**config.mk**
```make
export PLATFORM = asap7
export DESIGN_NAME = pipeline_stall_controller
export DESIGN_NICKNAME = d
export VERILOG_FILES = /design/src/rtl/pipeline_stall_controller.sv
export SDC_FILE = /design/constraint.sdc
export NUM_CORES = 1
export LEC_CHECK = 0
export ABC_AREA = 1
export ABC_CLOCK_PERIOD_IN_PS = 660
export BUFFER_PORTS_ARGS = -buffer_cell BUFx2_ASAP7_75t_R
export CORE_MARGIN = 1.2
export CORE_UTILIZATION = 45
export CORNER = TC
export CTS_CLUSTER_SIZE = 28
export DETAILED_ROUTE_END_ITERATION = 8
export PLACE_DENSITY = 0.66
export SETUP_SLACK_MARGIN = 40.0
export SYNTH_ARGS = -nofsm -noshare
export SYNTH_HDL_FRONTEND = slang
export SYNTH_SLANG_ARGS = --single-unit
```
**constraint.sdc**
```tcl
# times in ps, capacitances in fF
create_clock -name clk -period 660 [get_ports clk]
set_input_delay 33 -clock clk [delete_from_list [all_inputs] [get_ports clk]]
set_output_delay 33 -clock clk [all_outputs]
set_load 0.5 [all_outputs]
```
**src/rtl/pipeline_stall_controller.sv**
```systemverilog
// Pipeline stall/hold/flush sequencer.
// Merges memory wait, multi-cycle execute, load-use and taken-branch causes
// into per-stage enables and flushes, and keeps saturating stall/flush counters.
module pipeline_stall_controller #(
    parameter int unsigned MUL_LATENCY = 4,
    parameter int unsigned CNT_WIDTH   = 32
) (
    input  logic                 clk,
    input  logic                 rst,
    input  logic                 load_use_hazard,
    input  logic                 branch_taken,
    input  logic                 ex_multicycle_start,
    input  logic                 dmem_req,
    input  logic                 dmem_ready,
    output logic                 pc_write,
    output logic                 if_id_write,
    output logic                 if_id_flush,
    output logic                 id_ex_bubble,
    output logic                 ex_hold,
    output logic                 mem_hold,
    output logic [1:0]           busy_state,
    output logic [CNT_WIDTH-1:0] stall_cycles,
    output logic [CNT_WIDTH-1:0] flush_count
);

    // Multi-cycle ops hold EX for MUL_LATENCY-1 cycles; the start cycle is the
    // first of them, so the remaining counter is loaded with MUL_LATENCY-2.
    localparam bit          MC_EN     = (MUL_LATENCY >= 2);
    localparam int unsigned START_REM = MC_EN ? (MUL_LATENCY - 2) : 0;
    localparam int unsigned REM_W     = (START_REM > 1) ? $clog2(START_REM + 1) : 1;
    localparam logic [REM_W-1:0] REM_LOAD = REM_W'(START_REM);
    localparam logic [REM_W-1:0] REM_ONE  = REM_W'(1);

    typedef enum logic [1:0] {
        RUN      = 2'd0,
        MEM_WAIT = 2'd1,
        EX_BUSY  = 2'd2
    } state_t;

    state_t           state, state_nxt;
    state_t           resume, resume_nxt;
    state_t           eff_state;
    logic [REM_W-1:0] rem, rem_nxt;
    logic             mem_wait;
    logic             ex_start;
    logic             ex_active;

    // State, remaining-hold counter and pre-wait state register
    always_ff @(posedge clk) begin
        if (rst) begin
            state  <= RUN;
            resume <= RUN;
            rem    <= '0;
        end else begin
            state  <= state_nxt;
            resume <= resume_nxt;
            rem    <= rem_nxt;
        end
    end

    // Cause decode and next-state selection.
    // While in MEM_WAIT, the lower causes see the state that was interrupted,
    // so a release cycle continues an EX hold exactly where it was frozen.
    always_comb begin
        eff_state  = (state == MEM_WAIT) ? resume : state;
        mem_wait   = dmem_req && !dmem_ready;
        ex_start   = MC_EN && (eff_state == RUN) && ex_multicycle_start;
        ex_active  = (eff_state == EX_BUSY) || ex_start;
        state_nxt  = RUN;
        resume_nxt = resume;
        rem_nxt    = rem;
        if (mem_wait) begin
            state_nxt  = MEM_WAIT;
            resume_nxt = eff_state;
        end else if (eff_state == EX_BUSY) begin
            if (rem != '0) begin
                rem_nxt = rem - REM_ONE;
            end
            state_nxt = (rem <= REM_ONE) ? RUN : EX_BUSY;
        end else if (ex_start) begin
            rem_nxt   = REM_LOAD;
            state_nxt = (REM_LOAD != '0) ? EX_BUSY : RUN;
        end
    end

    // Prioritised control outputs; reset forces the idle set
    always_comb begin
        pc_write     = 1'b1;
        if_id_write  = 1'b1;
        if_id_flush  = 1'b0;
        id_ex_bubble = 1'b0;
        ex_hold      = 1'b0;
        mem_hold     = 1'b0;
        if (!rst) begin
            if (mem_wait) begin
                mem_hold    = 1'b1;
                pc_write    = 1'b0;
                if_id_write = 1'b0;
            end else if (ex_active) begin
                ex_hold     = 1'b1;
                pc_write    = 1'b0;
                if_id_write = 1'b0;
            end else if (load_use_hazard) begin
                id_ex_bubble = 1'b1;
                pc_write     = 1'b0;
                if_id_write  = 1'b0;
            end else if (branch_taken) begin
                if_id_flush = 1'b1;
            end
        end
    end

    assign busy_state = state;

    // Saturating performance counters
    always_ff @(posedge clk) begin
        if (rst) begin
            stall_cycles <= '0;
            flush_count  <= '0;
        end else begin
            if (!pc_write && (stall_cycles != '1)) begin
                stall_cycles <= stall_cycles + CNT_WIDTH'(1);
            end
            if (if_id_flush && (flush_count != '1)) begin
                flush_count <= flush_count + CNT_WIDTH'(1);
            end
        end
    end

endmodule

```
# After elaboration in Yosys (flattened, before gate mapping)
# Cells that the tools add are included.
# classes
add_sub_neg	3
n_lt_le_gt_ge	1
eq_ne	5
mux	26
bitwise	1
reduce_logical	12
# op_table
op	n
$add 32x1->32 const B	2
$ne 32x32->1 const B	2
$mux 1	19
$mux 2	7
$logic_and 1x1->1	4
$reduce_bool 2->1	2
$reduce_and 3->1	1
$eq 2x1->1 const B	1
$eq 2x2->1 const B	1
$le 2x1->1 const B	1
$logic_not 1->1	2
$logic_not 2->1	1
$ne 2x1->1 const B	1
$reduce_or 2->1	1
$sub 2x1->2 const B	1
$logic_or 1x1->1	1
$not 1->1	1
# totals
ff_bits	70

# Depth between registers and ports, before layout
# Gate-level depths: netlist of run 1.
# depth
ltp_word	10
ltp_mapped	10
mapped_depth_nobuf	9

# Least setup slack after synthesis of run 1
# Ideal clock, no wire load.
# synth_timing
path_kind	reg2reg
start	register flush_count[1]
end	register flush_count[22]
arrival_ps	281.2
slack_ps	357.3
stages_incl_launch_ff	10
n_path_buf	1
synth_period_minus_slack_ps	302.7
path_cell_list	DFFHQNx1 > NOR2x2 > NAND2x1 > NOR2x1 > NAND2x2 > NOR2x1 > NOR2x2 > BUFx3 > OAI21x1 > AOI21x1
# synth_via
elab_chain_cells	2
# synth_lines
element	line_no	source
from (decl)	23	output logic [CNT_WIDTH-1:0] flush_count
from (signal assigned)	125	flush_count <= flush_count + CNT_WIDTH'(1);
branches (longest 2 deep; another with $add 32x1->32)	n/a	
# Parallel ways; which one is timed is not known.
# A chain may end at the register's enable or synchronous reset.

# Worst setup path after layout of run 1
# layout_timing
start	input port rst
end	register flush_count[31]
# layout_via
elab_chain_cells	2
# layout_lines
element	line_no	source
from (decl)	9	input logic rst,
$mux 1	94	if (!rst) begin
$logic_and 1x1->1	124	if (if_id_flush && (flush_count != '1)) begin
# Several ways; a longest one is shown, not always the timed one.

==> results of run 1 <==
layout by cell type (no fill, tap or decap), types with 4 or more instances in the layout:
cell type             synthesis  layout
AO21x1_ASAP7_75t_R           15      15
AND3x1_ASAP7_75t_R           16      16
OAI21x1_ASAP7_75t_R          54      54
AND2x2_ASAP7_75t_R           15      15
OR3x1_ASAP7_75t_R             5       5
DFFHQNx1_ASAP7_75t_R         70      70
NOR2x2_ASAP7_75t_R            4       4
NAND2x1_ASAP7_75t_R         109     109
XOR2x2_ASAP7_75t_R           28      28
NOR2x1_ASAP7_75t_R          119     119
INVx1_ASAP7_75t_R            88      88
BUFx2_ASAP7_75t_R            14      81
BUFx4_ASAP7_75t_R             0       9
OA21x2_ASAP7_75t_R            9       9
AOI21x1_ASAP7_75t_R          73      73
NAND3x1_ASAP7_75t_R           4       4
NOR3x1_ASAP7_75t_R           10      10
OR4x1_ASAP7_75t_R             5       5
power groups by stage:
stage / registers [mW] / clock network (mW) / logic, mW
after global routing: 0.127 / 0.102 / 0.0201
after CTS: 0.127 / 0.0982 / 0.0193
after detailed placement: 0.133 / 0 / 0.0191
after global placement: 0.133 / 0 / 0.0190
after floorplan: 0.132 / 0 / 0.0168
final: 0.127 / 0.0969 / 0.0191
synthesized netlist by cell type:
cell type             instances
BUFx4f_ASAP7_75t_R            1
BUFx6f_ASAP7_75t_R            1
NAND2x1_ASAP7_75t_R         109
OR3x1_ASAP7_75t_R             5
BUFx3_ASAP7_75t_R             7
OAI21x1_ASAP7_75t_R          54
OR4x1_ASAP7_75t_R             5
NAND2x2_ASAP7_75t_R           2
AND2x4_ASAP7_75t_R            2
INVx2_ASAP7_75t_R             2
INVx3_ASAP7_75t_R             1
AND3x1_ASAP7_75t_R           16
AO22x1_ASAP7_75t_R            2
BUFx2_ASAP7_75t_R            14
NAND3x1_ASAP7_75t_R           4
AND2x2_ASAP7_75t_R           15
NOR3x1_ASAP7_75t_R           10
OR2x2_ASAP7_75t_R             1
AO21x1_ASAP7_75t_R           15
DFFHQNx1_ASAP7_75t_R         70
AND4x1_ASAP7_75t_R            3
INVx1_ASAP7_75t_R            88
OA21x2_ASAP7_75t_R            9
XOR2x2_ASAP7_75t_R           28
AOI21x1_ASAP7_75t_R          73
NOR2x2_ASAP7_75t_R            4
NOR2x1_ASAP7_75t_R          119
state kept, by name, summed over array words and instances (netlist names):
register      count
busy_state        2
flush_count      32
rem               2
resume            2
stall_cycles     32
metal layers:
metal  part of all wire (%)  up-vias  wire length, um
M1                        -     2219                -
M2                       42     2857              638
M3                       48      238              727
M4                      7.4       55              113
M5                      3.0        0               45
M6                        0        0                0
M7                        0        -                0
area by class of cell:
cell class,instances,area [um^2],area share [%]
clock buffers,15,1.84,2.17
clock inverters,1,0.0729,0.0862
inverters,91,4.04,4.78
multi-input cells,476,49.2,58.2
flip-flops and latches,70,20.4,24.1
well taps,94,2.74,3.24
repair buffers,84,6.24,7.38
worst max path at each step:
| stage | depth (start not counted) | to | from |
|---|---|---|---|
| floorplan | 9 | flush_count[22]$_SDFFE_PP0P_ | flush_count[1]$_SDFFE_PP0P_ |
| global placement | 8 | flush_count[17]$_SDFFE_PP0P_ | rst |
| detailed placement | 8 | flush_count[31]$_SDFFE_PP0P_ | rst |
| CTS | 8 | flush_count[31]$_SDFFE_PP0P_ | rst |
| global route | 8 | flush_count[31]$_SDFFE_PP0P_ | rst |
| finish | 8 | flush_count[31]$_SDFFE_PP0P_ | rst |
metrics by stage:
step / area [um^2] / cells
5_1_grt: 84.5 / 831
3_5_place_dp: 82.5 / 813
4_1_cts: 84.5 / 831
6_report: 84.5 / 831
2_1_floorplan: 75.6 / 660
3_3_place_gp: 82.5 / 813
critical path, delay by kind of cell:
family | cells | cell delay, ps
compound gates | 1 | 15
simple gates | 4 | 220
buf+inv | 3 | 212
kinds of logic (layout without fill, tap and decap cells):
group | count (synthesis) | in the layout | share of synthesized area, %
AOI/OAI and AO/OA | 153 | 153 | 22.9
xor gates and xnor gates | 28 | 28 | 5.94
buffers and inverters | 114 | 191 | 7.85
DFF | 70 | 70 | 27.0
and+or+nand+nor | 295 | 295 | 36.3
==> impl_summary.log, run 1 <==
INFO  metric fillerInstances = 917
INFO  metric slew_headroom = 31.9%
INFO  metric crit_required = 714 ps
INFO  metric synth_cell_types = 27
INFO  metric grt.total_usage = 8.18%
INFO  metric ir_drop = 0.00114 V
INFO  metric fin_tns_setup = 0 ps
INFO  metric switching_share = 24.6%
INFO  metric internal_power_component = 0.183 mW
INFO  metric p_per_area = 2870 nW/um^2
INFO  metric floorplan.io_pins = 79
INFO  metric die_width = 15.4 um
INFO  metric drive_gt1_share = 22.3%
INFO  metric hold_path_startpoint = dmem_ready
INFO  metric timing.hold.ws = 9.12 ps
INFO  metric area_growth_syn_to_fin = 11.9%
INFO  metric power.net_switching = 0.0598 mW
INFO  metric route.detailed.drc = 0
INFO  metric hold_path_depth = 4
INFO  metric worstPathMaxFanout = 33
INFO  metric clock_latency = 64 ps
INFO  metric share_seq_of_total_power = 52.3%
INFO  metric die_area = 236 um^2
INFO  metric power.total = 0.243 mW
INFO  metric finalWeightedCongestion = 0.574
INFO  metric grt_pass1_vias = 5243
INFO  metric reg2reg_to = flush_count[31]$_SDFFE_PP0P_
INFO  metric dieHeight = 15.4 um
INFO  metric diodes = 0
INFO  metric finalCritPeriodShare = 68.5%
INFO  metric groute.layer.m2.usage = 19.0%
INFO  metric layout.core_utilization = 51.6%
INFO  metric finalSetupViolations = 0
INFO  metric vias_per_cell = 6.46
INFO  metric slew_viol_final = 0
INFO  metric hold_path_end = busy_state[0]$_SDFF_PP0_
INFO  metric num_rows = 47
INFO  metric final_hold_viol_count = 0
INFO  metric layout_min_cycle_time = 452 ps
INFO  metric yosysTopAreaCell = DFFHQNx1_ASAP7_75t_R
INFO  metric post_cts_setup_buffer_count = 0
INFO  metric power.static_leakage = 72.0 nW
INFO  metric max_cap_violations = 0
INFO  metric synthesis_stage_register_bit_count = 70
INFO  metric crit-reg2reg-launch = busy_state[0]$_SDFF_PP0_
INFO  metric reg2regPathDepth = 8
INFO  metric final_nets = 739
INFO  metric htree_depth = 3
INFO  metric synthTopCellsByArea = DFFHQNx1_ASAP7_75t_R, NOR2x1_ASAP7_75t_R, NAND2x1_ASAP7_75t_R
INFO  metric detail_route.wirelength = 1530 um
INFO  metric worst-endpoint-arrival = 507 ps
INFO  metric busiest_layer = M2
INFO  metric synth-seq-area-share = 27.0%
INFO  metric clock_transition_at_the_register_clock_pins_on_the_worst_setup_and_hold_paths_after_cts = 23 ps
INFO  metric routing_usage_on_m4 = 1.87%
INFO  metric first_drt_iteration_drcs = 76
INFO  metric worst_pin_slew = 218 ps
INFO  metric cts_buffers = 9
INFO  metric cts-root-to-sink-buffers = 2
INFO  metric timing.hold.worst.class = in -> reg
INFO  metric routed-via-count = 5369
INFO  metric post_cts_resized = 0
INFO  metric clk_root_buffer_cell = BUFx4_ASAP7_75t_R
INFO  metric outcome = complete, no violations
INFO  metric synth.avg_cell_area = 0.114 um^2
INFO  metric comb_power_share = 7.8%
INFO  metric drt_pass1_iterations = 2
INFO  metric groute.layer.m3.usage = 16.3%
INFO  metric pnr_worst_setup_slack = 208 ps
INFO  metric detailedPlace.worstSlack = 150 ps
INFO  metric power.share.clock = 39.8%
INFO  metric rsz0062_at_grt = no
INFO  metric finClkSkew = 4.27 ps
INFO  metric syn-num-nets = 667
INFO  metric max_clock_freq = 2.21 GHz
INFO  metric grt_pass1_wl = 2470 um
INFO  metric detailed_route_wire_length_per_cell = 1.84 um
INFO  metric syn-instance-count = 660
INFO  metric grt_remaining_overflow = 0
INFO  metric synth_warnings = 1
INFO  metric critPathSlowestCell = NOR2x2_ASAP7_75t_R
INFO  metric setup.worst_path.start_class = input pin
INFO  metric tritoncts = done
INFO  metric highest_cell_delay_on_the_worst_timing_path = 110 ps
INFO  metric timing.reg2reg.setup_slack = 243 ps
INFO  metric port_buffers = 78
INFO  metric syn_area = 75.6 um^2
INFO  metric dp_hpwl = 1190 um
INFO  metric cp-end-kind = flip-flop
INFO  metric initial_utilization = 46.1%
INFO  metric ant_nets = 0
INFO  metric cts.sinks = 70
INFO  metric holdBufCountCts = 2
INFO  metric placeableCoreArea = 164 um^2
INFO  metric crit_type = in -> reg
INFO  metric yosys.area.top_type_share = 27.0%
INFO  metric grt_start_max_net_pins = 42
INFO  metric crit_path_cell_trace = BUFx2 -> INVx1 -> AND2x2 -> NAND3x1 -> BUFx3 -> NOR2x2 -> NAND2x1 -> AOI21x1
Note: power is estimated with default switching activity, not from simulation.
==> inputs of run 2 (changes only) <==
Settings changed: ABC_CLOCK_PERIOD_IN_PS 660 to 430.
Clock period 660 ps to 430 ps, I/O delays scaled along.
==> run 2 against run 1 <==
Against the previous run: sequential share of layout area fell by 0.083 points; sequential cell count did not move; largest power group unchanged; clock-buffer cell count fell by 1; via count rose by 1.6%.
==> impl_summary.log, run 2 (same netlist as run 1, synthesis figures left out) <==
INFO  metric diodes = 0 (unchanged)
INFO  metric floorplan.io_pins = 79 (unchanged)
INFO  metric area_growth_syn_to_fin = 12.3% (was 11.9%)
INFO  metric clk_root_buffer_cell = BUFx4_ASAP7_75t_R (unchanged)
INFO  metric grt.total_usage = 8.12% (was 8.18%)
INFO  metric switching_share = 24.6% (about the same)
INFO  metric worst-endpoint-arrival = 332 ps (was 507 ps)
INFO  metric finalCritPeriodShare = 82.2%
INFO  metric slew_headroom = 56.6% (was 31.9%)
INFO  metric grt_pass1_wl = 2460 um (was 2470 um)
INFO  metric dp_hpwl = 1210 um (was 1190 um)
INFO  metric final_hold_viol_count = 0 (unchanged)
INFO  metric drive_gt1_share = 22.7% (was 22.3%)
INFO  metric vias_per_cell = 6.53 (was 6.46)
INFO  metric ant_nets = 0 (unchanged)
INFO  metric clock_transition_at_the_register_clock_pins_on_the_worst_setup_and_hold_paths_after_cts = 22 ps (was 23 ps)
INFO  metric grt_pass1_vias = 5194 (was 5243)
INFO  metric ir_drop = 0.00130 V (was 0.00114 V)
INFO  metric finalWeightedCongestion = 0.563 (was 0.574)
INFO  metric layout_min_cycle_time = 353 ps
INFO  metric grt_remaining_overflow = 0 (unchanged)
INFO  metric tritoncts = done (unchanged)
INFO  metric htree_depth = 3 (unchanged)
INFO  metric route.detailed.drc = 0 (unchanged)
INFO  metric crit_required = 409 ps (was 714 ps)
INFO  metric layout.cells.most_common = NOR2x1_ASAP7_75t_R (unchanged)
INFO  metric finClkSkew = 5.25 ps (was 4.27 ps)
INFO  metric num_rows = 47 (unchanged)
INFO  metric comb_power_share = 8.5% (was 7.8%)
INFO  metric postPlaceCellArea = 83.0 um^2 (was 82.5 um^2)
INFO  metric drt_pass1_iterations = 4 (was 2)
INFO  metric initial_utilization = 46.1% (unchanged)
INFO  metric port_buffers = 78 (unchanged)
INFO  metric finalSetupViolations = 0 (unchanged)
INFO  metric internal_power_component = 0.270 mW (was 0.183 mW)
INFO  metric fin_tns_setup = 0 ps (unchanged)
INFO  metric cts-root-to-sink-buffers = 2 (unchanged)
INFO  metric setup.worst_path.start_class = flip-flop (was input pin)
INFO  metric routed-via-count = 5454 (was 5369)
INFO  metric largest_registers_ranked_by_flip_flop_count = flush_count x32, stall_cycles x32 (unchanged)
INFO  metric worstPathMaxFanout = 20 (was 33)
INFO  metric final_area = 84.8 um^2 (was 84.5 um^2)
INFO  metric cts.sinks = 70 (unchanged)
INFO  metric p_per_area = 4220 nW/um^2 (was 2870 nW/um^2)
INFO  metric max_clock_freq = 2.83 GHz
INFO  metric first_drt_iteration_drcs = 83 (was 76)
INFO  metric rsz0062_at_grt = no (unchanged)
INFO  metric fillerInstances = 947 (was 917)
INFO  metric power.static_leakage = 72.5 nW (was 72.0 nW)
INFO  metric detailed_route_wire_length_per_cell = 1.84 um (about the same)
INFO  metric final_nets = 745 (was 739)
INFO  metric power.share.clock = 37.0% (was 39.8%)
INFO  metric cts_buffers = 9 (unchanged)
INFO  metric placeableCoreArea = 164 um^2 (unchanged)
INFO  metric die_area = 236 um^2 (unchanged)
INFO  metric detail_route.wirelength = 1540 um (was 1530 um)
INFO  metric max_cap_violations = 0 (unchanged)
INFO  metric layout_common_cells = NOR2x1_ASAP7_75t_R, NAND2x1_ASAP7_75t_R, INVx1_ASAP7_75t_R (unchanged)
INFO  metric slew_viol_final = 0 (unchanged)
INFO  metric clock_latency = 64 ps (about the same)
INFO  metric crit_type = reg -> out (was in -> reg)
INFO  metric grt_start_max_net_pins = 61 (was 42)
INFO  metric share_seq_of_total_power = 54.5% (was 52.3%)
INFO  metric die_width = 15.4 um (unchanged)
INFO  metric timing.hold.worst.class = in -> reg (unchanged)
INFO  metric worst_pin_slew = 139 ps (was 218 ps)
INFO  metric cp-end-kind = output pin (was flip-flop)
INFO  metric power.net_switching = 0.0882 mW (was 0.0598 mW)
INFO  metric dieHeight = 15.4 um (unchanged)
INFO  metric outcome = complete, no violations (unchanged)
run 2: cell types whose count changed in the layout (fill, tap and decap cells not counted), sizes merged:
cell | before | now
BUF | 99 | 104
INV | 92 | 91
run 2: area by class of cell:
| type | instances | area [um^2] | area share (%) |
|---|---|---|---|
| clock buffer | 14 | 1.59 | 1.87 |
| tap | 94 | 2.74 | 3.23 |
| sequential | 70 | 20.4 | 24.1 |
| inverter | 91 | 4.04 | 4.76 |
| timing repair buffer | 90 | 6.85 | 8.08 |
| multi-input combinational | 476 | 49.2 | 58.0 |
run 2: worst paths after layout:
kind / endpoint / startpoint / slack (ps) / cells past startpoint
worst max-delay path: if_id_flush / busy_state[0]$_SDFF_PP0_ / 77 / 7
worst min-delay path: busy_state[1]$_SDFF_PP0_ / ex_multicycle_start / 3 / 4
worst max register to register: stall_cycles[11]$_SDFFE_PP0P_ / stall_cycles[0]$_SDFFE_PP0P_ / 84 / 8
worst min register to register: flush_count[31]$_SDFFE_PP0P_ / flush_count[31]$_SDFFE_PP0P_ / 60 / 1
run 2: timing repair:
action / 4_1_cts / 5_1_grt
hold endpoints to repair: 1 / 0
hold buffers: 4 / 0
endpoints found under the setup margin: 0 / 0
gates resized for setup: 0 / 0
setup buffers: 0 / 0
run 2: power groups by stage:
| stage | Sequential, mW | Combinational [mW] | Clock [mW] |
|---|---|---|---|
| 4_1_cts | 0.195 | 0.0309 | 0.134 |
| 3_3_place_gp | 0.203 | 0.0301 | 0 |
| 6_report | 0.195 | 0.0305 | 0.132 |
| 2_1_floorplan | 0.203 | 0.0257 | 0 |
| 3_5_place_dp | 0.203 | 0.0302 | 0 |
| 5_1_grt | 0.195 | 0.0322 | 0.139 |
run 2: metrics by stage:
| stage | power [mW] | cells | hold WS (ps) | setup slack [ps] | util, % |
|---|---|---|---|---|---|
| floorplan | 0.229 | 660 | 24.7 | 127 | - |
| global placement | 0.233 | 817 | 46.9 | 96.3 | 50.7 |
| detailed placement | 0.234 | 817 | 47.3 | 89.2 | 50.7 |
| CTS | 0.360 | 835 | 0.784 | 75.1 | 51.8 |
| global route | 0.367 | 835 | 2.00 | 59.8 | 51.8 |
| finish | 0.358 | 835 | 3.06 | 76.7 | 51.8 |
run 2: routing by layer:
| layer | wire (um) | GRT usage (%) | up-vias |
|---|---|---|---|
| M7 | 0 | 0 | - |
| M6 | 0 | 0 | 0 |
| M5 | 52 | 2.48 | 0 |
| M4 | 105 | 1.90 | 60 |
| M3 | 722 | 16.1 | 227 |
| M2 | 660 | 18.9 | 2938 |
| M1 | - | - | 2229 |
run 2: critical path, stage by stage, from the launching register on:
cell and delay (ps):
DFFHQNx1_ASAP7_75t_R 63, INVx1_ASAP7_75t_R 19, AO21x1_ASAP7_75t_R 29, OAI21x1_ASAP7_75t_R 21
NAND3x1_ASAP7_75t_R 33, BUFx3_ASAP7_75t_R 56, INVx1_ASAP7_75t_R 19, BUFx2_ASAP7_75t_R 23
==> inputs of run 3 (changes only) <==
Settings changed: ABC_CLOCK_PERIOD_IN_PS 430 to 360.
Clock period 430 ps to 360 ps, I/O delays scaled along.
==> run 3 against run 2 <==
Against the previous run: register-to-register slack got worse by 35 ps; utilization increased by 1.6 points; critical path type is now reg -> reg; critical endpoint is now stall_cycles[14]$_SDFFE_PP0P_; clock skew down 0.88 ps; largest cell class unchanged; critical path depth rose by 2; worst hold slack better by 4.9 ps; power up 22%; sequential share of layout area decreased by 0.71 points; global-route usage is 0.34 points higher; highest routed layer unchanged; setup slack worse by 28 ps; wire length increased by 2.1%.
==> impl_summary.log, run 3 (same netlist as run 1, synthesis figures left out) <==
INFO  metric worstPathMaxFanout = 25 (was 20)
INFO  metric slew_headroom = 39.9% (was 56.6%)
INFO  metric layout_common_cells = NOR2x1_ASAP7_75t_R, NAND2x1_ASAP7_75t_R, INVx1_ASAP7_75t_R (unchanged)
INFO  metric grt_pass1_wl = 2540 um (was 2460 um)
INFO  metric crit_required = 418 ps (was 409 ps)
INFO  metric instances_no_fill = 857 (was 835)
INFO  metric max_cap_violations = 0 (unchanged)
INFO  metric final_nets = 766 (was 745)
INFO  metric num_rows = 47 (unchanged)
INFO  metric fillerInstances = 965 (was 947)
INFO  metric layout.cells.most_common = NOR2x1_ASAP7_75t_R (unchanged)
INFO  metric die_width = 15.4 um (unchanged)
INFO  metric crit_type = reg -> reg (was reg -> out)
INFO  metric initial_utilization = 46.1% (unchanged)
INFO  metric clock_latency = 64 ps (about the same)
INFO  metric max_clock_freq = 3.21 GHz
INFO  metric finalSetupViolations = 0 (unchanged)
INFO  metric cp-end-kind = flip-flop (was output pin)
INFO  metric groute.layer.m2.usage = 19.5% (was 18.9%)
INFO  metric routing_usage_on_m4 = 2.19% (was 1.90%)
INFO  metric drt_pass1_iterations = 3 (was 4)
INFO  metric power.static_leakage = 77.6 nW (was 72.5 nW)
INFO  metric grt.total_usage = 8.46% (was 8.12%)
INFO  metric layout_min_cycle_time = 311 ps
INFO  metric largest_registers_ranked_by_flip_flop_count = flush_count x32, stall_cycles x32 (unchanged)
INFO  metric outcome = complete, no violations (unchanged)
INFO  metric p_per_area = 5010 nW/um^2 (was 4220 nW/um^2)
INFO  metric diodes = 0 (unchanged)
INFO  metric final_hold_viol_count = 0 (unchanged)
INFO  metric worst_pin_slew = 192 ps (was 139 ps)
INFO  metric ant_nets = 0 (unchanged)
INFO  metric drive_gt1_share = 25.0% (was 22.7%)
INFO  metric cts_buffers = 9 (unchanged)
INFO  metric postPlaceCellArea = 83.4 um^2 (was 83.0 um^2)
INFO  metric finClkSkew = 4.37 ps (was 5.25 ps)
INFO  metric groute.layer.m3.usage = 16.9% (was 16.1%)
INFO  metric detail_route.wirelength = 1570 um (was 1540 um)
INFO  metric placeableCoreArea = 164 um^2 (unchanged)
INFO  metric timing.hold.worst.class = in -> reg (unchanged)
INFO  metric ir_drop = 0.00220 V (was 0.00130 V)
INFO  metric finalWeightedCongestion = 0.583 (was 0.563)
INFO  metric grt_remaining_overflow = 0 (unchanged)
INFO  metric area_growth_syn_to_fin = 15.7% (was 12.3%)
INFO  metric die_area = 236 um^2 (unchanged)
INFO  metric finalCritPeriodShare = 86.5%
INFO  metric busiest_layer = M2 (unchanged)
INFO  metric dieHeight = 15.4 um (unchanged)
INFO  metric detailed_route_wire_length_per_cell = 1.83 um (was 1.84 um)
INFO  metric hold_path_depth = 5 (was 4)
INFO  metric worst-endpoint-arrival = 369 ps (was 332 ps)
INFO  metric setup.worst_path.start_class = flip-flop (unchanged)
INFO  metric grt_start_max_net_pins = 61 (unchanged)
INFO  metric routed-via-count = 5563 (was 5454)
INFO  metric place.detailed.instances = 821 (was 817)
INFO  metric clock_transition_at_the_register_clock_pins_on_the_worst_setup_and_hold_paths_after_cts = 24 ps (was 22 ps)
INFO  metric final_area = 87.4 um^2 (was 84.8 um^2)
INFO  metric grt_pass1_vias = 5326 (was 5194)
INFO  metric htree_depth = 3 (unchanged)
INFO  metric dp_hpwl = 1220 um (was 1210 um)
INFO  metric cts.sinks = 70 (unchanged)
INFO  metric rsz0062_at_grt = no (unchanged)
INFO  metric route.detailed.drc = 0 (unchanged)
INFO  metric fin_tns_setup = 0 ps (unchanged)
INFO  metric vias_per_cell = 6.49 (was 6.53)
INFO  metric clk_root_buffer_cell = BUFx4_ASAP7_75t_R (unchanged)
INFO  metric slew_viol_final = 0 (unchanged)
INFO  metric layout.core_utilization = 53.4% (was 51.8%)
INFO  metric floorplan.io_pins = 79 (unchanged)
INFO  metric port_buffers = 78 (unchanged)
INFO  metric tritoncts = done (unchanged)
INFO  metric first_drt_iteration_drcs = 87 (was 83)
INFO  metric cts-root-to-sink-buffers = 2 (unchanged)
INFO  metric reg2regPathDepth = 9 (was 8)
run 3: final timing paths:
kind	startpoint	end	slack, ps
min reg2reg	flush_count[31]$_SDFFE_PP0P_	flush_count[31]$_SDFFE_PP0P_	60
max	stall_cycles[0]$_SDFFE_PP0P_	stall_cycles[14]$_SDFFE_PP0P_	49
min	dmem_ready	busy_state[0]$_SDFF_PP0_	8
max reg2reg	stall_cycles[0]$_SDFFE_PP0P_	stall_cycles[14]$_SDFFE_PP0P_	49
run 3: area by class of cell:
| cell class | instances | area, um^2 | share of cell area [%] |
|---|---|---|---|
| timing repair buffer | 111 | 9.00 | 10.3 |
| clock buffer | 13 | 1.56 | 1.78 |
| inverter | 91 | 4.29 | 4.90 |
| clock inverter | 2 | 0.146 | 0.167 |
| sequential | 70 | 20.4 | 23.4 |
| multi-input combinational | 476 | 49.3 | 56.4 |
| tap | 94 | 2.74 | 3.14 |
run 3: worst max-delay path, stage by stage (launching register included):
cell	delay (ps)
DFFHQNx1_ASAP7_75t_R	69
NOR2x2_ASAP7_75t_R	25
NAND2x2_ASAP7_75t_R	27
NOR2x2_ASAP7_75t_R	24
AND2x4_ASAP7_75t_R	28
AOI21x1_ASAP7_75t_R	16
BUFx6f_ASAP7_75t_R	34
CKINVDCx8_ASAP7_75t_R	26
NAND2x1_ASAP7_75t_R	22
AOI21x1_ASAP7_75t_R	12
run 3: power breakdown:
group | switching (mW) | internal (mW) | leakage [nW] | total (mW)
sequential | 0.00189 | 0.231 | 15.3 | 0.233
combinational | 0.0248 | 0.0150 | 60.2 | 0.0399
clock | 0.0851 | 0.0804 | 2.11 | 0.165
total | 0.112 | 0.326 | 77.6 | 0.438
run 3: per-stage QoR:
stage	setup WS (ps)	hold slack (ps)	total power [mW]
detailed placement	31.4	44.0	0.279
global route	40.0	5.33	0.450
finish	48.7	8.00	0.438
CTS	41.0	5.55	0.439
floorplan	57.3	21.2	0.273
global placement	38.1	43.4	0.279
run 3: repair_timing:
action	in CTS	in global routing
gates cloned	1	0
hold buffers	6	0
gates resized for setup	10	6
setup buffers	3	11
pin swaps	1	3
setup endpoints to repair	45	48
hold endpoints to repair	5	0
run 3: per-layer routing:
layer	vias to the layer above	wire length, um
M3	247	750
M2	2981	646
M5	0	48
M7	-	0
M1	2272	-
M6	0	0
M4	63	127
